This run uses the ASAP7 PDK with modified .lib files. The gates' delay, capacitance and power values were changed, so the results differ from those of the original ASAP7. The other PDK files (.lef, .gds, wire RC) are unchanged.

===== src/rtl/gate_exerciser.sv =====
// Self-running sweep of a 2-input gate: drives every {a,b} vector,
// samples the gate output after a settle time and scores it against TRUTH.
module gate_exerciser #(
    parameter logic [3:0]  TRUTH  = 4'b0111,
    parameter int unsigned SETTLE = 2,
    parameter int unsigned PASSES = 1
) (
    input  logic       clk,
    input  logic       reset,
    input  logic       start,
    output logic       a_out,
    output logic       b_out,
    input  logic       s_in,
    output logic       busy,
    output logic       done,
    output logic       pass,
    output logic [3:0] err_count,
    output logic [3:0] fail_vec
);

    typedef enum logic [1:0] {IDLE, WAIT, SAMPLE, DONE} state_t;

    localparam logic [7:0] CNT_LOAD  = 8'(SETTLE);
    localparam logic [3:0] LAST_PASS = 4'(PASSES - 1);
    localparam state_t     FIRST     = (SETTLE == 0) ? SAMPLE : WAIT;

    state_t     state_q;
    logic [1:0] vec_q;
    logic [7:0] cnt_q;
    logic [3:0] pass_cnt_q;

    logic       mismatch;
    logic [3:0] err_d;
    logic [3:0] fail_d;
    logic [1:0] vec_d;
    logic       last_d;

    always_comb begin
        mismatch = (s_in != TRUTH[vec_q]);
        err_d    = err_count;
        fail_d   = fail_vec;
        if (mismatch) begin
            fail_d = fail_vec | (4'd1 << vec_q);
            if (err_count != 4'd15)
                err_d = err_count + 4'd1;
        end
        vec_d  = vec_q + 2'd1;
        last_d = (vec_q == 2'd3) && (pass_cnt_q == LAST_PASS);
    end

    always_ff @(posedge clk or posedge reset) begin
        if (reset) begin
            state_q    <= IDLE;
            vec_q      <= 2'd0;
            cnt_q      <= 8'd0;
            pass_cnt_q <= 4'd0;
            a_out      <= 1'b0;
            b_out      <= 1'b0;
            busy       <= 1'b0;
            done       <= 1'b0;
            pass       <= 1'b0;
            err_count  <= 4'd0;
            fail_vec   <= 4'd0;
        end else begin
            done <= 1'b0;
            case (state_q)
                IDLE: begin
                    if (start) begin
                        vec_q      <= 2'd0;
                        pass_cnt_q <= 4'd0;
                        a_out      <= 1'b0;
                        b_out      <= 1'b0;
                        cnt_q      <= CNT_LOAD;
                        err_count  <= 4'd0;
                        fail_vec   <= 4'd0;
                        pass       <= 1'b0;
                        busy       <= 1'b1;
                        state_q    <= FIRST;
                    end
                end
                WAIT: begin
                    cnt_q <= cnt_q - 8'd1;
                    if (cnt_q == 8'd1)
                        state_q <= SAMPLE;
                end
                SAMPLE: begin
                    err_count <= err_d;
                    fail_vec  <= fail_d;
                    if (last_d) begin
                        // pass must reflect the final sample too
                        pass    <= (err_d == 4'd0);
                        done    <= 1'b1;
                        state_q <= DONE;
                    end else begin
                        vec_q <= vec_d;
                        if (vec_q == 2'd3)
                            pass_cnt_q <= pass_cnt_q + 4'd1;
                        {a_out, b_out} <= vec_d;
                        cnt_q   <= CNT_LOAD;
                        state_q <= FIRST;
                    end
                end
                DONE: begin
                    busy    <= 1'b0;
                    state_q <= IDLE;
                end
                default: state_q <= IDLE;
            endcase
        end
    end

endmodule


===== config.mk =====
export PLATFORM = asap7
export DESIGN_NAME = gate_exerciser
export DESIGN_NICKNAME = d
export VERILOG_FILES = /design/src/rtl/gate_exerciser.sv
export SDC_FILE = /design/constraint.sdc
export NUM_CORES = 1
export LEC_CHECK = 0
export ABC_AREA = 0
export ABC_CLOCK_PERIOD_IN_PS = 290
export BC_NLDM_LIB_FILES = /design/modified/asap7sc7p5t_AO_RVT_FF_nldm_211120.lib /design/modified/asap7sc7p5t_INVBUF_RVT_FF_nldm_220122.lib /design/modified/asap7sc7p5t_OA_RVT_FF_nldm_211120.lib /design/modified/asap7sc7p5t_SIMPLE_RVT_FF_nldm_211120.lib /design/modified/asap7sc7p5t_SEQ_RVT_FF_nldm_220123.lib
export BUFFER_PORTS_ARGS = -buffer_cell BUFx3_ASAP7_75t_R
export CAP_MARGIN = 20
export CORE_AREA = 1 1 11.1 8.8
export CORNER = BC
export CTS_CLUSTER_DIAMETER = 25
export CTS_CLUSTER_SIZE = 10
export DETAILED_ROUTE_END_ITERATION = 8
export DIE_AREA = 0 0 12.1 9.8
export PLACE_DENSITY = 0.52
export REMOVE_ABC_BUFFERS = 1
export SETUP_SLACK_MARGIN = 40.0
export SYNTH_ARGS = -nofsm -noshare
export SYNTH_HDL_FRONTEND = slang
export SYNTH_SLANG_ARGS = --single-unit

===== constraint.sdc =====
# times in ps, capacitances in fF
create_clock -name clk -period 290 [get_ports clk]
set_input_delay 58 -clock clk [delete_from_list [all_inputs] [get_ports clk]]
set_output_delay 58 -clock clk [all_outputs]
set_load 0.5 [all_outputs]

===== asap7_excerpts/config.mk =====
# Excerpt of asap7/config.mk
# The design's config.mk overrides what is set with ?=.
export DONT_USE_CELLS          = *x1p*_ASAP7* *xp*_ASAP7*
export DONT_USE_CELLS          += SDF* ICG*
export PLACE_DENSITY ?= 0.60
export MIN_ROUTING_LAYER       ?= M2
export MIN_CLK_ROUTING_LAYER   ?= M4
export MAX_ROUTING_LAYER       ?= M7

===== asap7_excerpts/tech.lef =====
# Excerpt of asap7/lef/asap7_tech_1x_201209.lef
LAYER M2
  TYPE ROUTING ;
  DIRECTION HORIZONTAL ;
  WIDTH 0.018 ;
  PITCH 0.045 0.036 ;
END M2
LAYER M3
  TYPE ROUTING ;
  DIRECTION VERTICAL ;
  PITCH 0.036 ;
  WIDTH 0.018 ;
END M3
LAYER M4
  TYPE ROUTING ;
  DIRECTION HORIZONTAL ;
  PITCH 0.048 ;
  WIDTH 0.024 ;
END M4
LAYER M5
  TYPE ROUTING ;
  DIRECTION VERTICAL ;
  PITCH 0.048 ;
  WIDTH 0.024 ;
END M5
LAYER M6
  TYPE ROUTING ;
  DIRECTION HORIZONTAL ;
  PITCH 0.064 ;
  WIDTH 0.032 ;
END M6
LAYER M7
  TYPE ROUTING ;
  DIRECTION VERTICAL ;
  PITCH 0.064 ;
  WIDTH 0.032 ;
  TYPE ROUTING ;
  DIRECTION VERTICAL ;
END M7
# Excerpt of asap7/lef/asap7sc7p5t_28_R_1x_220121a.lef
SITE asap7sc7p5t
  CLASS CORE ;
  SIZE 0.054 BY 0.270 ;
END asap7sc7p5t

===== asap7_excerpts/setRC.tcl =====
# Excerpt of asap7/setRC.tcl
# kohm/um and fF/um, for estimates until the routed wires are extracted.
set_layer_rc -layer M2 -resistance 4.62311E-02 -capacitance 1.84542E-01
set_layer_rc -layer M3 -resistance 3.63251E-02 -capacitance 1.53955E-01
set_layer_rc -layer M4 -resistance 2.03083E-02 -capacitance 1.89434E-01
set_layer_rc -layer M5 -resistance 1.93005E-02 -capacitance 1.71593E-01
set_layer_rc -layer M6 -resistance 1.18619E-02 -capacitance 1.76146E-01
set_layer_rc -layer M7 -resistance 1.25311E-02 -capacitance 1.47030E-01
set_wire_rc -signal -resistance 3.23151E-02 -capacitance 1.73323E-01
set_wire_rc -clock -resistance 5.13971E-02 -capacitance 1.44549E-01

===== asap7_excerpts/modified/cells.lib =====
/* modified .lib: these are not the original PDK's values */
/* Excerpt of the modified library that the flow read. Cells: for some kinds of gate, the type with
   the most total area after synthesis (run 1). Some cells of the worst setup path after synthesis
   (run 1) are included. Some of that path's arcs have their delay table, with only the index points
   near the path's slews and loads. Where several tables fit an arc's edges, the slowest sets its
   delay; tables that set no delay on this path are left out. The other tables are samples, cut to
   their first index points. Units and nominal conditions, the same in each file, are given once.
   Other cells, attributes and tables are omitted. */
/* /design/modified/asap7sc7p5t_AO_RVT_FF_nldm_211120.lib (modified) */
library (asap7sc7p5t_AO_RVT_FF_nldm_211120) {
  delay_model : table_lookup;
  capacitive_load_unit (1,ff);
  leakage_power_unit : "1pW";
  time_unit : "1ps";
  voltage_unit : "1V";
  nom_voltage : 0.77;
  lu_table_template (delay_template_7x7_x1) {
    variable_1 : input_net_transition;
    variable_2 : total_output_net_capacitance;
  }
  power_lut_template (power_template_7x7_x1) {
    variable_1 : input_transition_time;
    variable_2 : total_output_net_capacitance;
  }
  cell (AOI21x1_ASAP7_75t_R) {
    area : 0.11664;
    leakage_power () {
      value : 45.2439;
    }
    pin (Y) {
      direction : output;
      function : "(!A1 * !B) + (!A2 * !B)";
      max_capacitance : 23.04;
      timing () {
        related_pin : "B";
        timing_sense : negative_unate;
        timing_type : combinational;
        when : "(A1 * !A2)";
        cell_rise (delay_template_7x7_x1) {
          index_1 ("10, 20");
          index_2 ("0.36, 0.72, 1.44");
          values ( \
            "12.1555, 13.6573, 16.5535", \
            "15.2765, 17.2809, 20.9206" \
          );
        }
      }
      internal_power () {
        related_pin : "B";
        when : "(!A1 * !A2)";
        rise_power (power_template_7x7_x1) {
          index_1 ("5, 10");
          index_2 ("0.36, 0.72");
          values ( \
            "0.240352, 0.243891", \
            "0.236307, 0.23827" \
          );
        }
      }
    }
    pin (A1) {
      direction : input;
      capacitance : 0.954638;
    }
    pin (A2) {
      direction : input;
      capacitance : 0.839123;
    }
    pin (B) {
      direction : input;
      capacitance : 0.956047;
    }
  }
}
/* /design/modified/asap7sc7p5t_INVBUF_RVT_FF_nldm_220122.lib (modified) */
library (asap7sc7p5t_INVBUF_RVT_FF_nldm_211120) {
  lu_table_template (delay_template_7x7_x1) {
    variable_1 : input_net_transition;
    variable_2 : total_output_net_capacitance;
  }
  cell (BUFx2_ASAP7_75t_R) {
    area : 0.0729;
    leakage_power () {
      value : 43.4893;
    }
    pin (Y) {
      direction : output;
      function : "A";
      max_capacitance : 92.16;
    }
    pin (A) {
      direction : input;
      capacitance : 0.427011;
    }
  }
  cell (BUFx6f_ASAP7_75t_R) {
    area : 0.1458;
    pin (Y) {
      direction : output;
      function : "A";
      max_capacitance : 184.32;
      timing () {
        related_pin : "A";
        timing_sense : positive_unate;
        timing_type : combinational;
        cell_fall (delay_template_7x7_x1) {
          index_1 ("10, 20");
          index_2 ("2.88, 5.76, 11.52, 23.04");
          values ( \
            "12.8305, 14.3847, 17.0352, 21.6932", \
            "15.783, 17.3613, 19.9632, 24.6186" \
          );
        }
      }
    }
    pin (A) {
      direction : input;
      capacitance : 0.986538;
    }
  }
  cell (INVx1_ASAP7_75t_R) {
    area : 0.04374;
    leakage_power () {
      value : 19.2436;
    }
    pin (Y) {
      direction : output;
      function : "!A";
      max_capacitance : 46.08;
      timing () {
        related_pin : "A";
        timing_sense : negative_unate;
        timing_type : combinational;
        cell_rise (delay_template_7x7_x1) {
          index_1 ("5, 10");
          index_2 ("0.72, 1.44");
          values ( \
            "8.13393, 11.2268", \
            "10.4487, 13.8604" \
          );
        }
      }
    }
    pin (A) {
      direction : input;
      capacitance : 0.608507;
    }
  }
}
/* /design/modified/asap7sc7p5t_OA_RVT_FF_nldm_211120.lib (modified) */
library (asap7sc7p5t_OA_RVT_FF_nldm_211120) {
  lu_table_template (delay_template_7x7_x1) {
    variable_1 : input_net_transition;
    variable_2 : total_output_net_capacitance;
  }
  cell (OA211x2_ASAP7_75t_R) {
    area : 0.11664;
    pin (Y) {
      direction : output;
      function : "(A1 * B * C) + (A2 * B * C)";
      max_capacitance : 92.16;
      timing () {
        related_pin : "A2";
        timing_sense : positive_unate;
        timing_type : combinational;
        cell_fall (delay_template_7x7_x1) {
          index_1 ("10, 20");
          index_2 ("1.44, 2.88");
          values ( \
            "35.3362, 39.5154", \
            "39.925, 44.1046" \
          );
        }
      }
    }
    pin (A1) {
      direction : input;
      capacitance : 0.443756;
    }
    pin (A2) {
      direction : input;
      capacitance : 0.467744;
    }
    pin (B) {
      direction : input;
      capacitance : 0.358354;
    }
    pin (C) {
      direction : input;
      capacitance : 0.366754;
    }
  }
  cell (OA21x2_ASAP7_75t_R) {
    area : 0.10206;
    leakage_power () {
      value : 78.1394;
    }
    pin (Y) {
      direction : output;
      function : "(A1 * B) + (A2 * B)";
      max_capacitance : 92.16;
    }
    pin (A1) {
      direction : input;
      capacitance : 0.507053;
    }
    pin (A2) {
      direction : input;
      capacitance : 0.531762;
    }
    pin (B) {
      direction : input;
      capacitance : 0.521783;
    }
  }
}
/* /design/modified/asap7sc7p5t_SIMPLE_RVT_FF_nldm_211120.lib (modified) */
library (asap7sc7p5t_SIMPLE_RVT_FF_nldm_250407) {
  lu_table_template (delay_template_7x7) {
    variable_1 : input_net_transition;
    variable_2 : total_output_net_capacitance;
  }
  power_lut_template (power_template_7x7) {
    variable_1 : input_transition_time;
    variable_2 : total_output_net_capacitance;
  }
  cell (AND2x2_ASAP7_75t_R) {
    area : 0.08748;
    cell_leakage_power : 55.7476;
    leakage_power () {
      value : 55.7476;
    }
    pin (Y) {
      direction : output;
      function : "(A * B)";
      max_capacitance : 92.16;
    }
    pin (A) {
      direction : input;
      capacitance : 0.435456;
    }
    pin (B) {
      direction : input;
      capacitance : 0.444298;
    }
  }
  cell (AND4x2_ASAP7_75t_R) {
    area : 0.11664;
    pin (Y) {
      direction : output;
      function : "(A * B * C * D)";
      max_capacitance : 92.16;
      timing () {
        related_pin : "B";
        timing_sense : positive_unate;
        timing_type : combinational;
        cell_rise (delay_template_7x7) {
          index_1 ("20, 40");
          index_2 ("1.44, 2.88");
          values ( \
            "42.902, 47.8991", \
            "48.6384, 53.7295" \
          );
        }
      }
    }
    pin (A) {
      direction : input;
      capacitance : 0.505773;
    }
    pin (B) {
      direction : input;
      capacitance : 0.472504;
    }
    pin (C) {
      direction : input;
      capacitance : 0.470753;
    }
    pin (D) {
      direction : input;
      capacitance : 0.484405;
    }
  }
  cell (NAND2x1_ASAP7_75t_R) {
    area : 0.08748;
    cell_leakage_power : 57.688;
    leakage_power () {
      value : 57.688;
    }
    pin (Y) {
      direction : output;
      function : "(!A) + (!B)";
      max_capacitance : 46.08;
    }
    pin (A) {
      direction : input;
      capacitance : 0.927923;
    }
    pin (B) {
      direction : input;
      capacitance : 0.929273;
    }
  }
  cell (NAND2x2_ASAP7_75t_R) {
    area : 0.1458;
    pin (Y) {
      direction : output;
      function : "(!A) + (!B)";
      max_capacitance : 92.16;
      timing () {
        related_pin : "B";
        timing_sense : negative_unate;
        timing_type : combinational;
        cell_fall (delay_template_7x7) {
          index_1 ("20, 40");
          index_2 ("1.44, 2.88");
          values ( \
            "10.3462, 13.6455", \
            "12.373, 16.7812" \
          );
        }
      }
    }
    pin (A) {
      direction : input;
      capacitance : 1.80522;
    }
    pin (B) {
      direction : input;
      capacitance : 1.91071;
    }
  }
  cell (NOR2x1_ASAP7_75t_R) {
    area : 0.08748;
    cell_leakage_power : 38.0745;
    leakage_power () {
      value : 38.0745;
    }
    pin (Y) {
      direction : output;
      function : "(!A * !B)";
      max_capacitance : 46.08;
      timing () {
        related_pin : "A";
        timing_sense : negative_unate;
        timing_type : combinational;
        cell_rise (delay_template_7x7) {
          index_1 ("5, 10, 20");
          index_2 ("0.72, 1.44");
          values ( \
            "8.85511, 11.3205", \
            "10.4457, 12.9898", \
            "12.4948, 15.5281" \
          );
        }
      }
    }
    pin (A) {
      direction : input;
      capacitance : 0.980496;
    }
    pin (B) {
      direction : input;
      capacitance : 0.993771;
    }
  }
  cell (OR3x1_ASAP7_75t_R) {
    area : 0.08748;
    cell_leakage_power : 44.4121;
    leakage_power () {
      value : 44.4121;
    }
    pin (Y) {
      direction : output;
      function : "(A) + (B) + (C)";
      max_capacitance : 46.08;
      timing () {
        related_pin : "A";
        timing_sense : positive_unate;
        timing_type : combinational;
        cell_rise (delay_template_7x7) {
          index_1 ("5, 10, 20");
          index_2 ("0.72, 1.44");
          values ( \
            "11.0839, 13.3934", \
            "12.6453, 14.9577", \
            "14.7781, 17.1237" \
          );
        }
      }
      internal_power () {
        related_pin : "C";
        rise_power (power_template_7x7) {
          index_1 ("5, 10, 20");
          index_2 ("0.72, 1.44");
          values ( \
            "0.186582, 0.192688", \
            "0.181937, 0.186792", \
            "0.17758, 0.181922" \
          );
        }
      }
    }
    pin (A) {
      direction : input;
      capacitance : 0.444513;
    }
    pin (B) {
      direction : input;
      capacitance : 0.416967;
    }
    pin (C) {
      direction : input;
      capacitance : 0.439462;
    }
  }
  cell (TIEHIx1_ASAP7_75t_R) {
    area : 0.04374;
    cell_leakage_power : 0.856198;
    leakage_power () {
      value : 0.856198;
    }
    pin (H) {
      direction : output;
      function : "1";
    }
  }
  cell (XOR2x2_ASAP7_75t_R) {
    area : 0.16038;
    cell_leakage_power : 108.827;
    leakage_power () {
      value : 108.827;
    }
    pin (Y) {
      direction : output;
      function : "(A * !B) + (!A * B)";
      max_capacitance : 92.16;
      timing () {
        related_pin : "A";
        timing_sense : non_unate;
        timing_type : combinational;
        cell_rise (delay_template_7x7) {
          index_1 ("5, 10");
          index_2 ("1.44, 2.88");
          values ( \
            "34.0328, 37.8417", \
            "36.1946, 40.0096" \
          );
        }
      }
    }
    pin (A) {
      direction : input;
      capacitance : 0.667203;
    }
    pin (B) {
      direction : input;
      capacitance : 0.724766;
    }
  }
}
/* /design/modified/asap7sc7p5t_SEQ_RVT_FF_nldm_220123.lib (modified) */
library (asap7sc7p5t_SEQ_RVT_FF_nldm_220123) {
  lu_table_template (delay_template_7x7) {
    variable_1 : input_net_transition;
    variable_2 : total_output_net_capacitance;
  }
  power_lut_template (passive_power_template_7x1) {
    variable_1 : input_transition_time;
  }
  cell (DFFASRHQNx1_ASAP7_75t_R) {
    area : 0.37908;
    leakage_power () {
      value : 169.697;
    }
    pin (QN) {
      direction : output;
      function : "IQN";
      max_capacitance : 46.08;
      timing () {
        related_pin : "CLK";
        timing_sense : non_unate;
        timing_type : rising_edge;
        cell_rise (delay_template_7x7) {
          index_1 ("5, 10, 20");
          index_2 ("2.88, 5.76");
          values ( \
            "50.4729, 61.0219", \
            "52.1384, 62.6852", \
            "55.0898, 65.6399" \
          );
        }
      }
    }
    pin (CLK) {
      direction : input;
      capacitance : 0.417616;
      internal_power () {
        when : "(!D * !RESETN * !SETN * !QN)";
        rise_power (passive_power_template_7x1) {
          index_1 ("5, 10, 20");
          values ( \
            "0.2676, 0.263728, 0.259978" \
          );
        }
      }
    }
    pin (D) {
      direction : input;
      capacitance : 0.517446;
    }
    pin (RESETN) {
      direction : input;
      capacitance : 0.666414;
    }
    pin (SETN) {
      direction : input;
      capacitance : 0.966502;
    }
    ff (IQN,IQNN) {
      clear : "!SETN";
      clocked_on : "CLK";
      next_state : "!D";
      preset : "!RESETN";
    }
  }
}

Results with the modified .lib:
; Word-level counts from Yosys, hierarchy flattened
; Index checks and enable logic that the tools add are counted.
[word_totals]
reg_bits = 29
in_bits = 4
[op_classes]
n_mux = 32
magnitude_cmp = 1
bitwise_logic = 1
n_reduce_logical = 15
n_shift = 1
addsub = 4
n_eq_ne = 13
[op_table]
columns = operator, count
row1 = $mux W4, 6
row2 = $pmux W4 S2, 3
row3 = $pmux W8 S3, 1
row4 = $mux W8, 2
row5 = $ne A2 B2 Y1 const B, 6
row6 = $reduce_and A3 Y1, 4
row7 = $mux W2, 5
row8 = $add A4 B1 Y4 const B, 2
row9 = $eq A8 B1 Y1 const B, 1
row10 = $logic_not A4 Y1, 2
row11 = $mux W1, 8
row12 = $pmux W1 S2, 4
row13 = $pmux W2 S4, 1
row14 = $sub A8 B1 Y8 const B, 1
row15 = $eq A2 B2 Y1 const B, 3
row16 = $reduce_and A2 Y1, 3
row17 = $ne A4 B4 Y1 const B, 1
row18 = $or A4 B4 Y4, 1
row19 = $pmux W2 S2, 1
row20 = $reduce_and A4 Y1, 1
row21 = $reduce_bool A2 Y1, 2
row22 = $shl A1 B2 Y4 const A, 1
row23 = $lt A2 B3 Y1 const B, 1
row24 = $reduce_bool A3 Y1, 1
row25 = 6 further kinds, 6

; Logic depth before layout (Yosys ltp)
; Gate-level depths: netlist (run 1).
[logic_depth]
word_depth = 7
ltp_mapped = 8

; Worst setup path before layout (run 1)
; Ideal clock, no wire load.
[synth_timing]
path_kind = flip-flop to flip-flop
startpoint = register pass_cnt_q[1]
endpoint = register cnt_q[3]
arrival_time_ps = 217.8
stages_incl_launch_ff = 7
setup_ps = 17.1
setup_slack_ps = 55.1
cell_sequence = DFFASRHQNx1 > AND4x2 > NAND2x2 > OA211x2 > BUFx6f > OA211x2 > AOI21x1
[synth_via]
elab_chain_cells = 4
[synth_rtl]
columns = element, line
row1 = from (decl), 30  ; logic [3:0] pass_cnt_q;
row2 = from (signal assigned), 97  ; pass_cnt_q <= pass_cnt_q + 4'd1;
row3 = $logic_not A4 Y1, 48  ; last_d = (vec_q == 2'd3) && (pass_cnt_q == LAST_PASS);
row4 = $logic_and A1 B1 Y1, 48
row5 = $ne A2 B2 Y1 (no source line), --
row6 = $reduce_and A3 Y1 (no source line), --
row7 = to (signal assigned), 82  ; cnt_q <= cnt_q - 8'd1;
row8 = to (decl), 29  ; logic [7:0] cnt_q;
; Every way passes these cells.
; A chain may end at the register's enable or synchronous reset.

; Worst setup path after layout (run 1)
[layout_timing]
startpoint = register pass_cnt_q[1]
endpoint = register cnt_q[5]
; Same word-level chain as after synthesis.

; Cells and area after synthesis (run 1), for the excerpt's cell types
[synth_cell_usage]
columns = cell_type, count, total_area_um2
row1 = DFFASRHQNx1, 27, 10.235
row2 = AOI21x1, 12, 1.400
row3 = OR3x1, 13, 1.137
row4 = OA21x2, 9, 0.919
row5 = INVx1, 20, 0.875
row6 = NOR2x1, 9, 0.787
row7 = AND2x2, 7, 0.612
row8 = NAND2x1, 7, 0.612
row9 = BUFx2, 8, 0.583
row10 = BUFx6f, 2, 0.292
row11 = OA211x2, 2, 0.233
row12 = XOR2x2, 1, 0.160
row13 = NAND2x2, 1, 0.146
row14 = AND4x2, 1, 0.117
row15 = TIEHIx1, 1, 0.044
row16 = types not in the excerpt (11), 41, 3.966
row17 = total, 161, 22.118

; Worst setup path after synthesis (run 1), arc by arc
; Ideal clock, no wire load.
[synth_launch]
path_kind = flip-flop to flip-flop
launch_clk_at_ps = 0.0
[synth_path_arcs]
columns = cell_type, pins, edge_in_out, input_slew_ps, fanout, output_load_fF, arc_delay_ps, out_arrival_ps
row1 = DFFASRHQNx1, CLK->QN, rise->rise, 0.0, 5, 3.28, 50.3, 50.3
row2 = AND4x2, B->Y, rise->rise, 32.4, 2, 2.34, 49.6, 99.8
row3 = NAND2x2, B->Y, rise->fall, 23.1, 3, 1.95, 11.9, 111.7
row4 = OA211x2, A2->Y, fall->fall, 15.2, 1, 0.98, 36.4, 148.2
row5 = BUFx6f, A->Y, fall->fall, 15.2, 10, 6.73, 16.4, 164.5
row6 = OA211x2, B->Y, fall->fall, 8.9, 1, 0.95, 38.8, 203.3
row7 = AOI21x1, B->Y, fall->rise, 15.0, 1, 0.52, 14.5, 217.8
[synth_path_end]
arrival_time_ps = 217.8
required_ps = 272.9
setup_slack_ps = 55.1

Results with the modified .lib:
==> results.txt, run 1 <==
The global router's overall resource usage is about 4.0%. The total grt overflow is 0. In the final layout, the share of cells above drive strength 1 is 25.4%. The net count reported at finish is slightly above 200.

The setup-violating endpoint count in the final report is 0. Of the post-synthesis cell area, the dominant cell type holds between 40% and 50%. Setup repair after global routing left no endpoint under its margin. DFFASRHQNx1_ASAP7_75t_R is the most common cell in the netlist.

Yosys attributes the largest share of cell area to DFFASRHQNx1_ASAP7_75t_R 46%, AOI21x1_ASAP7_75t_R 6.3%, AO21x1_ASAP7_75t_R 5.9%. The number of sinks handled by clock tree synthesis came out at 27. Summed over all layers, the routed wires come to approximately 390 um. The number of placement rows came out at 28. The number of global-route vias before repair came to about 1.3k.

The maximum buffer depth of the clock tree came out at 2. The maximum vdd ir drop came out at around 2.1 mV. The I/O pin count is 17. The worst-margin pin slew came out at between 60 and 70 ps. The clock-pin slew on the worst setup and hold paths is around 30 ps.

The synthesized design contains 27 register bits. For the final routed database, the setup TNS stands at 0 ps. The post-cts sizing count is 0. The number of violations reported at the end of detailed-routing iteration 0 is 33.

Data on the critical path is required at its endpoint by roughly 310 ps. The clock latency of the later-clocked register in the worst-skew pair is approximately 35 ps. TritonCTS built the clock tree. For this run, the number of Yosys warnings is 1.

The min-delay analysis places its worst path in the category input port to async pin. For this block, the via count after detailed routing is 1482. The post-CTS setup repair buffer count is 0. The first-pass iteration count of the detailed router is 3.

The area added between synthesis and finish is 17.7%. The count of fill cells added during filler insertion came out at 385. The die covers 119 um2.

The antenna diode count came out at 0. Summing the sequential cell areas from Yosys gives a little under half of the chip area. The first-pass GRT wire length came out at just over 600 um. The commonest cells after synthesis are 27 x DFFASRHQNx1_ASAP7_75t_R, 20 x INVx1_ASAP7_75t_R, 15 x AO21x1_ASAP7_75t_R, 13 x OR3x1_ASAP7_75t_R, 12 x AOI21x1_ASAP7_75t_R. The static leakage power is 10.3 nW.

The worst path uses between 80 and 90% of the clock period. The finished cells cover between 20 and 30 um2. The per-cell via count in the routed design came out at 5.77. The final-report max-slew violation count came out at 0.

The largest area contributor in the netlist is DFFASRHQNx1_ASAP7_75t_R. The area after detailed placement came out at ~26 um2. For this configuration, the core starts out at a cell density of between 20% and 30%. The detail route stage leaves a number of antenna-violating nets equal to 0. The peak fanout along the critical path is 9. Routability-driven placement finished with a final weighted congestion of around 0.53. The remaining max-slew budget at the tightest pin is about four fifths.

For the final database, setup skew stands at roughly 3.7 ps. The instance count of the mapped netlist came out at 161. The H-tree depth reported by CTS is 1. The worst setup path is of the register to register kind. The quantity of hold-fixing buffers added after cts is 0. The category of the worst setup path capture point is a register.

The number of CTS-inserted buffers is 3. The average instance in the mapped netlist occupies approximately 0.14 um2. The flow ran to the end, and the final reports show no timing, DRC or antenna violations.

The core occupancy in the finished layout is between 30% and 40%. The type of origin of the critical path is a register. The number of remaining DRC errors came out at 0. The core outline area is 75.9 um2. The number of max-cap violations is 0.

The routed wire length per instance came out at between 1.5 and 2 um. The die width came out at 12.1 um. The cell area after synthesis is 22.1 um2.

In the synthesized netlist the dominant register cell turns out to be DFFASRHQNx1_ASAP7_75t_R. During placement, the flow inserted port buffers numbering 16. The timing-limited maximum frequency came out at approximately 4100 MHz.

Clock tree synthesis selected as its root buffer the cell BUFx2_ASAP7_75t_R. The count of endpoints failing hold in the final timing report is 0. Entering global routing, the biggest net connects 28 pins. The endpoint arrival time on the critical path is between 200 and 300 ps.

The tightest hold margin is roughly 37 ps. The final critical-path required period came out at 242 ps. After synthesis, the netlist uses 26 different library cells.

The power per unit of standard cell area came out at around 5400 nW/um2. The floorplan die height came out at a little under 10 um. The share of flip-flops with an asynchronous set or reset after synthesis is 100%. Detailed placement finished with a half-perimeter wire length of about 290 um.
[metal layers]
| metal | routed length (um) | vias to the layer above | global-route usage (%) |
|---|---|---|---|
| M7 | 0 | - | 0 |
| M6 | 0 | 0 | 0 |
| M5 | 10 | 0 | 1.22 |
| M4 | 25 | 9 | 1.50 |
| M3 | 171 | 57 | 6.92 |
| M2 | 179 | 829 | 10.2 |
| M1 | - | 587 | - |
[flip-flops by register name (all words and copies together) (netlist names)]
signal and count:
cnt_q 8, err_count 4, fail_vec 4, pass_cnt_q 4, state_q 2, b_out 1, busy 1, done 1
pass 1, vec_q 1
[area by class of cell]
type,count,area (um2),area share (%)
sequential,27,10.2,39.3
clock buffer,3,0.219,0.840
inverter,21,0.933,3.58
tie,27,1.18,4.54
clock inverter,1,0.0583,0.224
multi-input combinational,100,9.86,37.8
timing repair buffer,22,1.92,7.39
tap,56,1.63,6.27
[path summary, 6_finish.rpt]
path	start	end	slack [ps]	cells after the start
max in group asynchronous	reset	state_q[1]	235	3
setup reg to reg	pass_cnt_q[1]	cnt_q[5]	48	6
hold / removal	reset	fail_vec[0]	37	3
min in group clk	fail_vec[3]	fail_vec[3]	45	1
hold reg to reg	fail_vec[3]	fail_vec[3]	45	1
setup / recovery	pass_cnt_q[1]	cnt_q[5]	48	6
[power by group]
group | leakage (nW) | switching [mW] | internal, mW | total (mW)
Clock | 0.0845 | 0.0381 | 0.0117 | 0.0498
Sequential | 2.85 | 0 | 0.0818 | 0.0818
Combinational | 7.38 | 0.00658 | 0.00165 | 0.00824
Total | 10.3 | 0.0447 | 0.0952 | 0.140
[cells by family (layout without fill, tap and decap cells)]
kind of cell | after synthesis | after routing | synth area share (%)
buf+inv | 33 | 47 | 8.97
other cells | 1 | 27 | 0.198
compound gates | 48 | 48 | 22.9
flops | 27 | 27 | 46.3
xor+xnor | 1 | 1 | 0.725
simple gates | 51 | 51 | 21.0
[stage by stage]
step / cells / setup WS [ps] / total power [mW]
2_1_floorplan: 175 / 35.3 / 0.0904
3_3_place_gp: 251 / 49.8 / 0.0927
3_5_place_dp: 251 / 50.8 / 0.0927
4_1_cts: 255 / 44.1 / 0.141
5_1_grt: 257 / 41.8 / 0.145
6_report: 257 / 48.5 / 0.140
[placed cells by master, fill, tap and decap left out]
cell                     count
AND4x1_ASAP7_75t_R           2
OAI21x1_ASAP7_75t_R          6
NAND2x1_ASAP7_75t_R          7
OA211x2_ASAP7_75t_R          2
TIEHIx1_ASAP7_75t_R         27
NOR2x1_ASAP7_75t_R           9
INVx1_ASAP7_75t_R           20
BUFx2_ASAP7_75t_R            3
AO32x1_ASAP7_75t_R           3
OR4x1_ASAP7_75t_R            1
AND4x2_ASAP7_75t_R           1
AO21x1_ASAP7_75t_R          15
XOR2x2_ASAP7_75t_R           1
OA21x2_ASAP7_75t_R           9
BUFx3_ASAP7_75t_R           22
AND2x2_ASAP7_75t_R           7
AOI22x1_ASAP7_75t_R          1
INVx2_ASAP7_75t_R            2
OR3x4_ASAP7_75t_R            1
OR2x2_ASAP7_75t_R            2
DFFASRHQNx1_ASAP7_75t_R     27
OR3x1_ASAP7_75t_R           13
AOI21x1_ASAP7_75t_R         12
NAND2x2_ASAP7_75t_R          1
AND3x1_ASAP7_75t_R           7
[critical path, cell delays in order (launching register included)]
cell                     delay [ps]
DFFASRHQNx1_ASAP7_75t_R          61
AND4x2_ASAP7_75t_R               53
NAND2x2_ASAP7_75t_R              13
OA211x2_ASAP7_75t_R              38
BUFx3_ASAP7_75t_R                20
OAI21x1_ASAP7_75t_R               9
AO32x1_ASAP7_75t_R               33
Note: power is estimated with default switching activity, not from simulation.
==> run 2: changes to the inputs <==
--- a/config.mk
+++ b/config.mk
@@ -5,17 +5,17 @@
 export SDC_FILE = /design/constraint.sdc
 export NUM_CORES = 1
 export LEC_CHECK = 0
-export ABC_AREA = 0
-export ABC_CLOCK_PERIOD_IN_PS = 290
+export ABC_AREA = 1
+export ABC_CLOCK_PERIOD_IN_PS = 250
 export BC_NLDM_LIB_FILES = /design/modified/asap7sc7p5t_AO_RVT_FF_nldm_211120.lib /design/modified/asap7sc7p5t_INVBUF_RVT_FF_nldm_220122.lib /design/modified/asap7sc7p5t_OA_RVT_FF_nldm_211120.lib /design/modified/asap7sc7p5t_SIMPLE_RVT_FF_nldm_211120.lib /design/modified/asap7sc7p5t_SEQ_RVT_FF_nldm_220123.lib
 export BUFFER_PORTS_ARGS = -buffer_cell BUFx3_ASAP7_75t_R
 export CAP_MARGIN = 20
-export CORE_AREA = 1 1 11.1 8.8
+export CORE_AREA = 1 1 11.8 9.3
 export CORNER = BC
 export CTS_CLUSTER_DIAMETER = 25
 export CTS_CLUSTER_SIZE = 10
 export DETAILED_ROUTE_END_ITERATION = 8
-export DIE_AREA = 0 0 12.1 9.8
+export DIE_AREA = 0 0 12.8 10.3
 export PLACE_DENSITY = 0.52
 export REMOVE_ABC_BUFFERS = 1
 export SETUP_SLACK_MARGIN = 40.0
==> constraint.sdc (replaced) <==
# times in ps, capacitances in fF
create_clock -name clk -period 250 [get_ports clk]
set_input_delay 50 -clock clk [delete_from_list [all_inputs] [get_ports clk]]
set_output_delay 50 -clock clk [all_outputs]
set_load 0.5 [all_outputs]
Results with the modified .lib:
==> run 2 against run 1 <==
Clock-buffer cell count unchanged. Sequential share of layout area decreased by 7.8 points. Cell count up 26%. First-iteration DRC count increased by 67%. Critical endpoint is now cnt_q[2].
==> results.txt, run 2 <==
The clock latency of the later-clocked register in the worst-skew pair is 39 ps (was 35 ps). The number of violations reported at the end of detailed-routing iteration 0 came out at 55 (was 33). The worst stage delay on the critical path was 55 ps (was 61 ps).

The setup-violating endpoint count in the final report was 0 (unchanged). The cell at the root of the clock tree is BUFx4_ASAP7_75t_R (was BUFx2_ASAP7_75t_R). The internal power summed over all cells came out at 0.114 mW (was 0.0952 mW). The core occupancy in the finished layout was 37.3% (was 34.3%). The peak fanout along the critical path came out at 7 (was 9). The quantity of hold-fixing buffers added after cts came to 0 (unchanged).

The worst-margin pin slew came out at 86.3 ps (was 66.5 ps). The endpoint arrival time on the critical path is 228 ps (was 262 ps). Largest cells by area after synthesis: DFFASRHQNx1_ASAP7_75t_R 40%, OAI21x1_ASAP7_75t_R 13%, NAND2x1_ASAP7_75t_R 11% (was DFFASRHQNx1_ASAP7_75t_R 46%, AOI21x1_ASAP7_75t_R 6.3%, AO21x1_ASAP7_75t_R 5.9%). The cell with the most instances after synthesis was NAND2x1_ASAP7_75t_R (was DFFASRHQNx1_ASAP7_75t_R). The antenna diode count is 0 (unchanged).

The number of flip-flops in the largest register was 8 (unchanged). The number of placement rows came out at 30 (was 28). The maximum number of pins on one net before global-route repair came out at 19 (was 28). Commonest cells after routing, fill and taps aside: 47 x BUFx3_ASAP7_75t_R, 33 x NAND2x1_ASAP7_75t_R, 29 x INVx1_ASAP7_75t_R (was 27 x DFFASRHQNx1_ASAP7_75t_R, 27 x TIEHIx1_ASAP7_75t_R, 22 x BUFx3_ASAP7_75t_R).

The cell that appears most often on the critical path is NOR2x2_ASAP7_75t_R. The area added between synthesis and finish is 27.3% (was 17.7%). The register with the most flip-flops is cnt_q (unchanged).

The relative contribution of sequential cells to total power came out at 51.9% (was 58.5%). The first element of the critical path is vec_q[1] (was pass_cnt_q[1]). The cell area after synthesis is 25.5 um2 (was 22.1 um2). The worst slack after detailed placement is 33.1 ps (was 50.8 ps). The sum of negative setup slack is 0 ps (unchanged). The worst reg2reg path startpoint is vec_q[1] (was pass_cnt_q[1]). The share of total power in the clock network is 39.9% (was 35.6%).

The setup slack on the worst flop-to-flop path is 45 ps (was 48 ps). The die width came out at 12.8 um (was 12.1 um). The net count reported at finish was 270 (was 206). The destination of the critical timing path is cnt_q[2] (was cnt_q[5]).

The worst-case reg-to-reg path depth is 7 (was 6). The final critical-path required period came out at 205 ps (was 242 ps). The category of the worst setup path capture point is a register (unchanged). The worst setup slack after layout is 44.9 ps (was 48.5 ps).

The average cell area after synthesis was 0.132 um2 (was 0.137 um2). The post-synthesis register bit count came out at 27 (unchanged). The most instantiated flip-flop cell in the synthesis netlist is DFFASRHQNx1_ASAP7_75t_R (unchanged). The number of global-route vias before repair came out at 1572 (was 1281). The most common cell after layout, fill and taps aside is BUFx3_ASAP7_75t_R. The total grt overflow came out at 0 (unchanged). The count of endpoints failing hold in the final timing report came out at 0 (unchanged). The detailed placement HPWL is 350 um (was 288 um). The number of max-cap violations is 0 (unchanged).

The static leakage power is 13.6 nW (was 10.3 nW). The remaining max-slew budget at the tightest pin is 73.0% (was 79.2%). The first-pass iteration count of the detailed router came out at 3 (unchanged). The total routed wirelength was 459 um (was 386 um).

The fraction of post-synthesis cell area in the top cell type by area came out at 40.1% (was 46.3%). The net switching fraction of the power came to 32.2% (was 31.9%). The CTS tree is built (unchanged). The share of flip-flops with an asynchronous set or reset after synthesis is 100% (unchanged). Most instantiated cells after synthesis: 33 x NAND2x1_ASAP7_75t_R, 29 x INVx1_ASAP7_75t_R, 28 x OAI21x1_ASAP7_75t_R, 27 x DFFASRHQNx1_ASAP7_75t_R, 17 x NOR2x1_ASAP7_75t_R (was 27 x DFFASRHQNx1_ASAP7_75t_R, 20 x INVx1_ASAP7_75t_R, 15 x AO21x1_ASAP7_75t_R, 13 x OR3x1_ASAP7_75t_R, 12 x AOI21x1_ASAP7_75t_R). The timing-limited maximum frequency came out at 4880 MHz (was 4140 MHz). The capturing point of the worst reg2reg path is cnt_q[2] (was cnt_q[5]).

The largest area contributor in the netlist is DFFASRHQNx1_ASAP7_75t_R (unchanged). The via count was 1773 (was 1482). The sequential-to-total area share from yosys stat is 40.1% (was 46.3%). The ratio of cells with drive above 1 in the final layout came out at 27.2% (was 25.4%). The I/O pin count is 17 (unchanged). The number of remaining DRC errors is 0 (unchanged). The warning count from the yosys run was 1 (unchanged).

The fraction of power consumed by combinational cells came out at 8.2% (was 5.9%). The clock-pin slew on the worst setup and hold paths is 20 ps (was 30 ps). The number of CTS-inserted buffers is 3 (unchanged). The count of unique library cells instantiated by Yosys came out at 26 (unchanged).

The fraction of the cycle the final worst path needs is 82.0% (was 83.3%). The type of the tightest min-delay check was input port to async pin (unchanged). The worst clock skew is 2.90 ps (was 3.73 ps). The number of buffer cells added on primary ports is 16 (unchanged). The die area is 132 um2 (was 119 um2). The routed wire length per instance came to 1.41 um (was 1.50 um). The core outline area came to 87.0 um2 (was 75.9 um2). The class of the most critical setup path is register to register (unchanged). The switching power is 0.0542 mW (was 0.0447 mW). The starting density of the core is 29.3% (was 29.1%). The count of fill cells added during filler insertion is 437 (was 385).

The number of sinks handled by clock tree synthesis is 27 (unchanged). The maximum buffer depth of the clock tree came out at 2 (unchanged). The required time at the endpoint of the critical path is 273 ps (was 311 ps). Result of the run: finished, final reports clean (unchanged). The H-tree depth reported by CTS was 1 (unchanged). The floorplan die height was 10.3 um (was 9.80 um). The global router's overall resource usage came out at 4.48% (was 4.03%). The type of origin of the critical path is a register (unchanged). Sequence of cells on the critical path: NOR2x2 > INVx2 > OR4x1 > BUFx3 > INVx5 > NOR2x2 > OAI21x1 (was AND4x2 > NAND2x2 > OA211x2 > BUFx3 > OAI21x1 > AO32x1). The maximum vdd ir drop came out at 2.90 mV (was 2.12 mV).

The final-report max-slew violation count is 0 (unchanged). The instance count of the mapped netlist is 193 (was 161). The number of nets still failing antenna checks after routing is 0 (unchanged).

The power per unit of standard cell area came out at 5180 nW/um2 (was 5370 nW/um2). The last weighted congestion value of the routability-driven placer was 0.511 (was 0.527). Unrepaired setup endpoints after global routing: yes (was no).

The first-pass GRT wire length is 770 um (was 621 um). The critical path's slowest cell is DFFASRHQNx1_ASAP7_75t_R (unchanged). The per-cell via count in the routed design came out at 5.46 (was 5.77).
==> run 2: cell count changes after synthesis, moves of 6 or more <==
cell / previous run / this run
BUFx2_ASAP7_75t_R: 8 / 2
OAI21x1_ASAP7_75t_R: 6 / 28
OA21x2_ASAP7_75t_R: 9 / 1
NOR2x1_ASAP7_75t_R: 9 / 17
INVx1_ASAP7_75t_R: 20 / 29
OR3x1_ASAP7_75t_R: 13 / 0
NAND2x1_ASAP7_75t_R: 7 / 33
==> run 2: logic make-up after synthesis <==
| logic type | after synthesis | share of synthesized area (%) |
|---|---|---|
| other | 1 | 0.171 |
| AND/OR/NAND/NOR | 70 | 26.7 |
| flip-flops | 27 | 40.1 |
| AO/OA/AOI/OAI | 52 | 22.3 |
| XOR/XNOR | 2 | 1.26 |
| buffers and inverters | 41 | 9.49 |
==> run 2: repair_timing <==
action	in CTS	in global routing
setup buffers	4	19
pin swaps	1	7
endpoints found under the setup margin	12	19
gates resized for setup	0	1
cloned	0	0
==> run 2: worst max-delay path: cells and delay by family (launching register included) <==
kind / cells / cell delay, ps
AOI/OAI and AO/OA: 1 / 19
buffers and inverters: 3 / 42
DFF: 1 / 55
and+or+nand+nor: 3 / 72
==> run 2: through the flow <==
| stage | cells | total power, mW | area (um2) | hold WS (ps) |
|---|---|---|---|---|
| after floorplan | 211 | 0.100 | 25.8 | 44.0 |
| after global placement | 298 | 0.103 | 29.9 | 46.1 |
| after detailed placement | 298 | 0.103 | 29.9 | 46.3 |
| after CTS | 306 | 0.171 | 30.7 | 27.2 |
| after global routing | 325 | 0.176 | 32.5 | 29.5 |
| final | 325 | 0.168 | 32.5 | 25.2 |
==> run 2: how the worst min path moves through the flow <==
stage / depth (start not counted) / start / end / slack (ps)
after floorplan: 1 / cnt_q[6] / cnt_q[6] / 44
after global placement: 1 / cnt_q[5] / cnt_q[5] / 46
after detailed placement: 1 / cnt_q[6] / cnt_q[6] / 46
after CTS: 2 / reset / pass_cnt_q[3] / 27
after global routing: 2 / reset / pass_cnt_q[3] / 30
final: 2 / reset / pass_cnt_q[3] / 25
==> run 2: routing by layer <==
layer | share of wire [%] | track usage (%) | routed length (um)
M6 | 0 | 0 | 0
M2 | 48 | 11.7 | 221
M4 | 6.3 | 1.42 | 29
M7 | 0 | 0 | 0
M3 | 44 | 7.85 | 202
M5 | 1.3 | 1.02 | 6
==> run 2: final cells by class <==
cell class              instances  area [um2]  share of cell area, %
multi-input cells             124        12.8                   39.5
flip-flops and latches         27        10.2                   31.5
repair buffers                 50        4.55                   14.0
well taps                      60        1.75                   5.39
inverters                      33        1.57                   4.85
tie cells                      27        1.18                   3.64
clock buffers                   3       0.306                  0.943
clock inverters                 1      0.0583                  0.180
==> run 2: power groups by stage <==
stage	clock, mW	combinational [mW]	sequential, mW
6_report	0.0671	0.0138	0.0874
3_5_place_dp	0	0.0129	0.0901
5_1_grt	0.0735	0.0152	0.0872
2_1_floorplan	0	0.00988	0.0902
3_3_place_gp	0	0.0129	0.0901
4_1_cts	0.0705	0.0130	0.0873
